File: config.mk
export PLATFORM = ihp-sg13g2
export DESIGN_NAME = out_port_scheduler
export DESIGN_NICKNAME = d
export VERILOG_FILES = /design/src/rtl/out_port_scheduler.sv
export SDC_FILE = /design/constraint.sdc
export NUM_CORES = 1
export LEC_CHECK = 0
export ABC_CLOCK_PERIOD_IN_PS = 3350
export BUFFER_PORTS_ARGS = -buffer_cell sg13g2_buf_2
export CORE_MARGIN = 20
export CORE_UTILIZATION = 30
export CTS_CLUSTER_SIZE = 6
export DETAILED_ROUTE_END_ITERATION = 10
export REMOVE_ABC_BUFFERS = 1
export SLEW_MARGIN = 20
export SYNTH_ARGS = -nofsm -noshare
export SYNTH_HDL_FRONTEND = slang
export SYNTH_SLANG_ARGS = --single-unit
File: constraint.sdc
create_clock -name clk -period 3.35 [get_ports clk]
set_clock_uncertainty 0.15 [all_clocks]
set_input_delay 0.8375 -clock clk [delete_from_list [all_inputs] [get_ports clk]]
set_output_delay 0.8375 -clock clk [all_outputs]
set_load 0.05 [all_outputs]
File: src/rtl/out_port_scheduler.sv
// Per-output-port scheduler: round-robin arbitration of four input channels
// onto one downstream output buffer, one registered write per two cycles.
module out_port_scheduler #(
  parameter int DW   = 64,
  parameter int NREQ = 4
) (
  input  logic          clk,
  input  logic          rst,
  input  logic [3:0]    req_vld,
  input  logic [DW-1:0] req_data0,
  input  logic [DW-1:0] req_data1,
  input  logic [DW-1:0] req_data2,
  input  logic [DW-1:0] req_data3,
  input  logic          out_empty,
  output logic [3:0]    req_ack,
  output logic          out_wr,
  output logic [DW-1:0] out_data,
  output logic [1:0]    grant_id,
  output logic          busy
);

  typedef enum logic {ARB, HOLD} state_t;

  state_t        state, state_nxt;
  logic [1:0]    ptr, ptr_nxt;
  logic [3:0]    ack_nxt;
  logic          wr_nxt;
  logic [DW-1:0] data_nxt;
  logic [1:0]    gid_nxt;
  logic [1:0]    idx;
  logic [1:0]    win;
  logic          found;
  logic [DW-1:0] req_data [NREQ];

  assign req_data[0] = req_data0;
  assign req_data[1] = req_data1;
  assign req_data[2] = req_data2;
  assign req_data[3] = req_data3;

  // HOLD lasts exactly one cycle, giving out_empty time to settle after a write
  assign busy = (state == HOLD);

  // Round-robin search from ptr, then next-state and next-output decode
  always_comb begin
    state_nxt = state;
    ptr_nxt   = ptr;
    ack_nxt   = '0;
    wr_nxt    = 1'b0;
    data_nxt  = out_data;
    gid_nxt   = grant_id;
    idx       = '0;
    win       = '0;
    found     = 1'b0;
    // Walk the search order backwards so the closest requester to ptr wins
    for (int k = NREQ - 1; k >= 0; k--) begin
      idx = ptr + 2'(k);
      if (req_vld[idx]) begin
        found = 1'b1;
        win   = idx;
      end
    end
    case (state)
      ARB: begin
        if (out_empty && found) begin
          state_nxt = HOLD;
          ptr_nxt   = win + 2'd1;
          ack_nxt   = 4'b0001 << win;
          wr_nxt    = 1'b1;
          data_nxt  = req_data[win];
          gid_nxt   = win;
        end
      end
      HOLD: begin
        state_nxt = ARB;
      end
      default: begin
        state_nxt = ARB;
      end
    endcase
  end

  // State and registered outputs; reset abandons any pending transfer
  always_ff @(posedge clk) begin
    if (!rst) begin
      state    <= ARB;
      ptr      <= '0;
      req_ack  <= '0;
      out_wr   <= 1'b0;
      out_data <= '0;
      grant_id <= '0;
    end else begin
      state    <= state_nxt;
      ptr      <= ptr_nxt;
      req_ack  <= ack_nxt;
      out_wr   <= wr_nxt;
      out_data <= data_nxt;
      grant_id <= gid_nxt;
    end
  end

endmodule

Word level (Yosys, flattened, before mapping). Index checks and enable logic that the tools add are counted.

Memory bits (writable): 0. Logic and storage cells: 45. Memories kept: 0. Output and inout port bits: 72. Bits in read-only memories: 0. Input port bits: 263. Register bits: 74. Latch bits: 0.

Magnitude comparators: 5. Equal/unequal tests: 0. Add/subtract/negate cells: 4. Shifts and indexed selects: 1. Reductions and logical operators: 4. Divide/modulo/power cells: 0. $mul: 0. Mux-type cells: 21. Bitwise gates (word level): 4.

Operator list (count): $bmux W64 S2 (1); $mux W64 (2); $lt A2 B3 Y1 const B (4); $mux W1 (9); $bmux W1 S2 (4); $mux W2 (4); $add A2 B1 Y2 const B (2); $add A2 B2 Y2 const B (2); $shl A1 B2 Y4 const A (1); $ge A3 B3 Y1 const B (1); $not A1 Y1 (3); $not A2 Y3 (1); $reduce_or A3 Y1 (1); $pmux W1 S2 (1); $reduce_and A2 Y1 (1); $reduce_or A2 Y1 (1); $logic_and A1 B1 Y1 (1).

Logic depth before layout (Yosys ltp). Gate-level depths: netlist (run 1).

Depth after elaboration: 11. Gate-level depth with buffers: 10.

Worst setup path before layout (run 1). Ideal clock, no wire load.

Kind: input to register. From: input req_vld[2]. To: register out_data[10]. Path slack: 1.407 ns. Data arrival time: 1.664 ns. Cell stages on the path: 7. Path through: nor4_2 -> nor2_2 -> nor2_2 -> buf_8 -> buf_8 -> a221oi_1 -> o21ai_1.

Longest elaborated chain between the ends: 10. Elaborated cells between the ends (all ways): 22.

RTL lines: from (decl) (line 9) `input logic [3:0] req_vld,`; $bmux W1 S2 (line 57) `if (req_vld[idx]) begin`; $mux W1 (implied by the code) (line 57); $mux W2 (4 in series) (line 57); $not A2 Y3 (implied by the code) (line 69) `data_nxt = req_data[win];`; $bmux W64 S2 (line 69); $mux W64 (implied by the code) (2 in series) (line 69); to (signal assigned) (line 96) `out_data <= data_nxt;`; to (decl) (line 17) `output logic [DW-1:0] out_data,`.

Parallel ways exist; a longest one is shown, timed or not. The select of a mux whose other input is x is not followed. A chain may end at the register's enable or synchronous reset.

Worst setup path in the final report (run 1).
From: input req_vld[2]. To: register out_data[26].

The elaborated chain is that of the path after synthesis.

==> run metrics, run 1 <==
status complete, but fails checks; failing checks max-fanout violations; Setup crit end out_data[26]; register bit count reported by yosys 73; Post-Syn Instances 654; Core Footprint 32300 um^2; Worst Path Arrival 2.46 ns; CTS Root Cell buf_8; crit-path max FO 8; leading cell type in the layout, fill and taps excluded buf_2; GRT overflow 0; Antenna Nets Post-Route 0; worst slew pin tran 0.793 ns; reg2reg end out_data[26]; PortBufs 334; Metal2 WL 17600 um; Crit Reg-Reg Startpoint ptr[0]; critical path endpoint category flip-flop; WL final 36100 um; setup violators final 0; worst skew pair latency 0.30 ns; MaxCap Viol Count 0; post-synthesis sequential area ratio 35.8%; largest net degree at the start of global routing 17; Final WS setup 0.894 ns; Die Span Y 223 um; Routed WL per cell 32.1 um; total number of vias 6856; Reg clk slew, reported paths 0.03 ns; Worst EP required 3.36 ns; Fmax 407 MHz; initial antenna violation count 0; fraction of layout instances using a drive strength above 1 32.9%; setup slack, reg-to-reg 1.34 ns; number of library cell types mapped by synthesis 27; Crit. Startpoint req_vld[2]; Max Slew Vio Count 0; Hold Path Class flip-flop to flip-flop; Site Rows 47; hold_ws 0.168 ns; CTS Hold Buffers Added 0; Final Hold Violating Endpoints 0; crit start category primary input; First-pass DRT Iterations 5; Setup TNS 0 ns; H-Tree Depth 4; Synth-to-Final Area Change 43.4%; antenna cells 0; vias in the first global route 7134; TritonCTS buffer count 17; Synth Warn # 1; Setup CP Type primary input to flip-flop; Reg2Reg Depth 8; vias per cell 6.11; I/O pin count 335; post-DP HPWL 30700 um; die area 49500 um^2; mapped cell area 10000 um^2; crit path time final 2.46 ns; Clock Sink Count 73; tapcell count 0; DRC viols 0; first-pass GRT wire length 51500 um; Cell Pwr Density 215 nW/um^2; initial drt markers 314; LEAKAGE 1210 nW; max-fanout violation count 1; clock buffer depth 2; cells resized by post-CTS repair 0; TritonCTS clock tree done; GPL Wtd Cong 0.619; Die Wd 223 um; GR Util All Layers 9.29%; Pwr Total 3.09 mW; most frequent cells in the layout buf_2 (341), o21ai_1 (134), buf_1 (117); Metal3 Wirelength 17500 um; WL Metal4 945 um; Syn Area/Cell 15.3 um^2; Core Util, Final 44.3%; slew margin rel. 68.4%; dpl ws 0.553 ns; Period Utilization, post-route 73.3%; Post-CTS Setup Bufs 0; final net count 1381; maximum VDD drop 3890 uV; initial core utilization 30.9%; RSZ-0062 raised after global routing false
## flip-flops by register name (all words and copies together), names as in the netlist
signal / flops
ptr: 2
req_ack: 4
out_wr: 1
out_data: 64
grant_id: 2
## cell families (layout without fill, tap and decap cells)
group           after synthesis  in the layout  share of synthesized area, %
flops                        73             73                          35.8
buf+inv                      93            490                          10.3
other cells                   1             73                        0.0726
xor+xnor                      1              1                         0.145
compound gates              332            332                          37.1
simple gates                154            154                          16.5
## critical path: stages
cell and delay (ns):
buf_2 0.08, nor2b_1 0.10, nor4_1 0.64, buf_8 0.25, buf_1 0.10, buf_1 0.18, o21ai_1 0.10, a21o_1 0.14
o21ai_1 0.05
## through the flow
step           cells  instance area (um^2)
2_1_floorplan    636                  9500
3_3_place_gp    1098                 13500
3_5_place_dp    1099                 13500
4_1_cts         1123                 14300
5_1_grt         1123                 14300
6_report        1123                 14300
## synthesized netlist by cell type
cell type  number  area, um^2
dfrbpq_1       73        3580
nand2b_1        1        9.07
nor2_2          3        32.7
nand2_1         5        36.3
a21o_1         64         813
or4_1           1        14.5
nor4_1          1        10.9
nor4_2          1        21.8
buf_8          14         330
nor2b_1         4        36.3
inv_1           3        16.3
or3_1           1        12.7
buf_2          58         526
buf_4           4        58.1
nand2b_2        1        14.5
nor3_1          1        9.07
buf_1          14         102
xnor2_1         1        14.5
nor3_2          1        16.3
and3_1         64         813
nand3_1        64         581
a21oi_1         5        45.4
nor2_1          6        43.5
o21ai_1       134        1220
tiehi           1        7.26
a221oi_1       65         943
a22oi_1        64         694
## routing by layer
metal | track usage [%] | part of all wire, %
Metal2 | 21.4 | 49
Metal3 | 16.1 | 49
Metal4 | 0.170 | 2.6
Metal5 | 0 | 0
## worst min-delay path by stage
stage | startpoint | to | cells after the start
after floorplan | ptr[0] | ptr[0] | 2
after global placement | grant_id[0] | grant_id[0] | 2
after detailed placement | grant_id[1] | grant_id[1] | 2
after CTS | grant_id[1] | grant_id[1] | 2
after global routing | grant_id[0] | grant_id[0] | 2
final | grant_id[1] | grant_id[1] | 2
## final cells by class
type / instances / area [um^2]
repair buffers: 463 / 4040
inverters: 3 / 16.3
flip-flops and latches: 73 / 3580
clock inverters: 7 / 38.1
multi-input cells: 487 / 5380
tie cells: 73 / 530
fillers: 2043 / 18000
clock buffers: 17 / 749
## power breakdown
group / total (mW) / switching, mW / internal (mW)
Combinational: 0.732 / 0.449 / 0.283
Sequential: 1.32 / 0.0395 / 1.28
Clock: 1.03 / 0.310 / 0.720
Total: 3.09 / 0.799 / 2.29
Note: power is estimated with default switching activity, not from simulation.
==> inputs of run 2 (changes only) <==
ABC_AREA = 1   (was not set)
ABC_CLOCK_PERIOD_IN_PS = 2400   (was 3350)
clock period = 2.4 ns   (was 3.35 ns; I/O delays follow)
==> run 2 against run 1 <==
The flow still finishes with violations (max-fanout violations). Sequential share of layout area down 2.7 points. Register-to-register slack worse by 0.91 ns. Worst setup slack worse by 0.47 ns. Synthesized cell count up 51%. Power rose to 2.8 times the previous value. Via count up 5.5%. Area after synthesis up 18%. Core utilization down 2.2 points. Clock power up 41%. Critical path type is now flip-flop to flip-flop. Largest power group is now combinational logic.
==> run metrics, run 2 <==
largest cells by area after synthesis dfrbpq_1 (30%), nand2_1 (23%), nand3_1 (10%), nor2b_1 (9.3%), nand3b_1 (7.0%); RSZ-0062 raised after global routing false; TritonCTS clock tree done; GRT overflow 0; sw power 3.59 mW; Worst EP required 2.43 ns; status complete, but fails checks; crit start category flip-flop; WL final 36000 um; Filler cells 2514; Post-CTS Setup Bufs 0; Hold Path Class flip-flop to flip-flop; Synth Warn # 1; final net count 1723; worst slew pin tran 0.207 ns; Commonest cells post-synth nand2_1 (371), nand3_1 (132), nor2b_1 (121), dfrbpq_1 (73), inv_1 (73); initial core utilization 30.9%; critical path endpoint category flip-flop; Crit Reg-Reg Startpoint ptr[0]; Max Slew Vio Count 0; Switching Share 41.2%; Metal3 Wirelength 18000 um; antenna cells 0; failing checks max-fanout violations; total number of vias 7234; Non-Filler Instances 1465; Crit. Startpoint ptr[0]; area occupied by multi-input gates 6570 um^2; Largest register FFs 64; Fmax 507 MHz; Period Utilization, post-route 82.2%; leading cell type in the layout, fill and taps excluded nand2_1; Sequential Power Share 29.2%; mapped cell area 11800 um^2; die area 56800 um^2; biggest regs out_data: 64 flops, req_ack: 4 flops; CTS Root Cell buf_8; GPL Wtd Cong 0.621; Die Span Y 238 um; Combinational Power Share 54.1%; Clock Sink Count 73; register bank with the most flops out_data; Routed WL per cell 24.6 um; Worst Path Arrival 2.00 ns; Site Rows 51; worst skew pair latency 0.30 ns; LEAKAGE 1460 nW; Reg clk slew, reported paths 0.03 ns; Core Util, Final 42.2%; Reg area 3580 um^2; Synth area leader dfrbpq_1; Synth-to-Final Area Change 36.4%; Syn Area/Cell 11.9 um^2; WL Metal4 441 um; Setup CP Type flip-flop to flip-flop; post-DP HPWL 30900 um; vias in the first global route 7930; PortBufs 334; maximum VDD drop 14300 uV; crit-path max FO 8; initial drt markers 291; setup violators final 0; most frequent cell after synthesis nand2_1; CTS Hold Buffers Added 0; post-synthesis sequential area ratio 30.3%; largest net degree at the start of global routing 17; DP Cell Count 1441; MaxCap Viol Count 0; DRC viols 0; Metal2 WL 17600 um; most frequent cells in the layout nand2_1 (371), buf_2 (361), nand3_1 (132); number of library cell types mapped by synthesis 25; Clk pwr share 16.7%; first-pass GRT wire length 54400 um; Die Wd 238 um; Core Footprint 38100 um^2; Cell Pwr Density 542 nW/um^2; Post-Syn Instances 987; TritonCTS buffer count 17; Final Hold Violating Endpoints 0; crit path time final 1.97 ns; First-pass DRT Iterations 4; H-Tree Depth 4; cells resized by post-CTS repair 0; top_reg_cell synth dfrbpq_1; Setup TNS 0 ns; register bit count reported by yosys 73; max-fanout violation count 1; Synth top area share 30.3%; tapcell count 0; internal power 5.12 mW; clock buffer depth 2; hold path start grant_id[0]; I/O pin count 335; fraction of layout instances using a drive strength above 1 31.1%; slew margin rel. 91.7%; Antenna Nets Post-Route 0; vias per cell 4.94; Pwr Total 8.72 mW; initial antenna violation count 0; GR Util All Layers 8.38%
==> run 2: cell types whose count changed in the layout (fill, tap and decap cells not counted), sizes merged, moves of 5 or more <==
cell    delta
and3      -64
a221oi    -65
buf        -5
nand3     +68
nor2b    +126
inv       +76
o21ai    -132
nand2    +408
a22oi     -64
nand3b    +65
a21o      -63
==> run 2: critical path, cell delays in order, from the launching register on <==
cell	delay [ns]
dfrbpq_1	0.27
buf_1	0.17
nand2_1	0.09
nand2_2	0.06
inv_2	0.03
nor2_1	0.10
nor2_2	0.06
nand3_1	0.08
buf_4	0.13
buf_1	0.17
buf_1	0.20
nand3b_1	0.13
nor2b_1	0.10
nor2b_1	0.06
nand2_1	0.04
==> run 2: worst paths after layout <==
| kind | endpoint | slack, ns | cells past startpoint |
|---|---|---|---|
| setup reg to reg | out_data[57] | 0.43 | 14 |
| hold / removal | grant_id[0] | 0.16 | 2 |
| setup / recovery | out_data[57] | 0.43 | 14 |
| hold reg to reg | grant_id[0] | 0.16 | 2 |
==> run 2: cell type report <==
cell class                      instances  share of cell area (%)
Inverter                               79                    2.76
Multi-Input combinational cell        758                    40.8
Sequential cell                        73                    22.2
Clock buffer                           17                    4.66
Clock inverter                          7                   0.237
Timing Repair Buffer                  458                    26.0
Tie cell                               73                    3.29
==> run 2: logic make-up after synthesis <==
logic type | count (synthesis) | share of synthesized area [%]
DFF | 73 | 30.3
buffers and inverters | 155 | 13.9
and+or+nand+nor | 752 | 55.1
xor gates and xnor gates | 2 | 0.246
other | 1 | 0.0615
AOI/OAI and AO/OA | 4 | 0.385
==> run 2: per-stage QoR <==
stage                     hold slack (ns)  instance area, um^2  setup WS [ns]
final                               0.159                16100          0.428
after global placement              0.149                15300          0.243
after global routing                0.175                16100          0.234
after detailed placement            0.153                15300          0.225
after floorplan                     0.212                11100          -3.36
after CTS                           0.162                16100          0.406
==> run 2: routing by layer <==
| metal | vias up | share of wire, % | global-route usage (%) |
|---|---|---|---|
| Metal1 | 3976 | - | - |
| Metal3 | 80 | 50 | 15.2 |
| Metal2 | 3178 | 49 | 18.6 |
| Metal4 | 0 | 1.2 | 0 |
| Metal5 | - | 0 | 0 |
==> run 2: power groups by stage <==
stage | logic, mW | clock network [mW] | registers (mW)
3_5_place_dp | 4.74 | 0 | 2.57
5_1_grt | 5.20 | 1.54 | 2.59
6_report | 4.72 | 1.45 | 2.55
3_3_place_gp | 4.72 | 0 | 2.55
4_1_cts | 4.75 | 1.48 | 2.55
2_1_floorplan | 1.96 | 0 | 3.01
==> inputs of run 3 (changes only) <==
ABC_CLOCK_PERIOD_IN_PS = 1700   (was 2400)
clock period = 1.7 ns   (was 2.4 ns; I/O delays follow)
==> run 3 against run 2 <==
The run still ends with max-fanout violations unresolved. Die area unchanged. Largest cell class unchanged. Register-to-register slack worse by 0.38 ns. Sequential share of layout area down 2.7 points. Critical path depth up 2. Final cell count up 4.0%. Routed wire length up 2.5%. Via count up 2.6%. Non-clock buffer count up 58. Worst hold slack worse by 0.0084 ns. Fmax up 20%. Clock power up 41%. Core utilization up 5.9 points.
==> run metrics, run 3 (synthesis gave the netlist of run 2 again) <==
status complete, but fails checks; failing checks max-fanout violations; max-fanout violation count 1; CTS Root Cell buf_8; Reg clk slew, reported paths 0.03 ns; Fmax 607 MHz; register bank with the most flops out_data; maximum VDD drop 18800 uV; Clock Sink Count 73; I/O pin count 335; Final Hold Violating Endpoints 0; slew margin rel. 93.1%; hold path depth 2; Reg area 3580 um^2; largest net degree at the start of global routing 17; WL final 36900 um; final net count 1781; Die Wd 238 um; area occupied by multi-input gates 6780 um^2; initial drt markers 252; H-Tree Depth 4; Final WS setup 0.0517 ns; first-pass GRT wire length 54600 um; MaxCap Viol Count 0; GPL Wtd Cong 0.624; PortBufs 334; TritonCTS buffer count 17; leading cell type in the layout, fill and taps excluded buf_2; tapcell count 0; critical path endpoint category flip-flop; Routed WL per cell 24.2 um; crit start category flip-flop; Reg2Reg Depth 16; clock buffer depth 2; Hold Path Class flip-flop to flip-flop; First-pass DRT Iterations 4; Metal3 Wirelength 17900 um; post-DP HPWL 31300 um; RSZ-0062 raised after global routing true; CTS Hold Buffers Added 0; Antenna Nets Post-Route 0; initial antenna violation count 0; GRT overflow 0; DP Cell Count 1486; DRC viols 0; Synth-to-Final Area Change 55.4%; Max Slew Vio Count 0; Metal2 WL 18400 um; Setup CP Type flip-flop to flip-flop; crit-path max FO 8; fraction of layout instances using a drive strength above 1 39.1%; Largest register FFs 64; die area 56800 um^2; vias per cell 4.87; Period Utilization, post-route 97.0%; Core Footprint 38100 um^2; Worst EP required 1.73 ns; antenna cells 0; worst slew pin tran 0.172 ns; Non-Filler Instances 1523; vias in the first global route 7844; Cell Pwr Density 787 nW/um^2; total number of vias 7424; GR Util All Layers 8.42%; crit path time final 1.65 ns; WL Metal4 598 um; dpl ws -0.250 ns; Pwr Total 14.4 mW; Site Rows 51; LEAKAGE 1380 nW; TritonCTS clock tree done; Filler cells 2362; hold_ws 0.151 ns; worst skew pair latency 0.30 ns; biggest regs out_data: 64 flops, req_ack: 4 flops; Worst Path Arrival 1.68 ns; most frequent cells in the layout buf_2 (359), nand2_1 (332), nand3_1 (132); setup violators final 0; initial core utilization 30.9%; Die Span Y 238 um
-- run 3: final timing paths --
check               from           end  slack, ns
max reg2reg       ptr[1]  out_data[52]       0.05
min          grant_id[0]   grant_id[0]       0.15
min reg2reg  grant_id[0]   grant_id[0]       0.15
max               ptr[1]  out_data[52]       0.05
-- run 3: worst max-delay path, stage by stage, from the launching register on --
cell and delay (ns):
dfrbpq_1 0.25, xor2_1 0.16, nor2_2 0.07, nor2_2 0.06, nand2_2 0.05, buf_1 0.07, nand2_2 0.03, nand2_2 0.07
nand2_2 0.10, buf_8 0.13, buf_16 0.09, buf_1 0.07, nand2_1 0.05, nand2_1 0.04, nor2b_1 0.03, nor2b_1 0.06
nand2_1 0.05
-- run 3: layout make-up --
| type | instances | area share [%] |
|---|---|---|
| clock inverters | 7 | 0.208 |
| tie cells | 73 | 2.89 |
| flip-flops and latches | 73 | 19.5 |
| repair buffers | 516 | 33.8 |
| inverters | 79 | 2.46 |
| clock buffers | 17 | 4.09 |
| multi-input cells | 758 | 37.0 |
-- run 3: per-stage QoR --
stage               instance area [um^2]  setup TNS (ns)  utilization (%)
floorplan                          11100         -275.35                -
global placement                   16500          -12.45             43.2
detailed placement                 16500          -13.15             43.2
CTS                                17400               0             45.6
global route                       18300           -2.87             48.1
finish                             18300               0             48.1
-- run 3: what timing repair did --
item                                    CTS  global route
setup buffers                             3            10
endpoints found under the setup margin   49            69
resized for setup                         8           126
pin swaps                                 1            19
-- run 3: layer usage --
metal	part of all wire, %	up-vias	track usage (%)
Metal5	0	-	0
Metal3	49	93	15.0
Metal4	1.6	0	0.114
Metal2	50	3232	18.9
Metal1	-	4099	-
-- run 3: power by group --
part | internal [mW] | switching, mW | total [mW]
Combinational | 4.19 | 4.59 | 8.78
Clock | 1.42 | 0.629 | 2.05
Sequential | 3.34 | 0.254 | 3.59
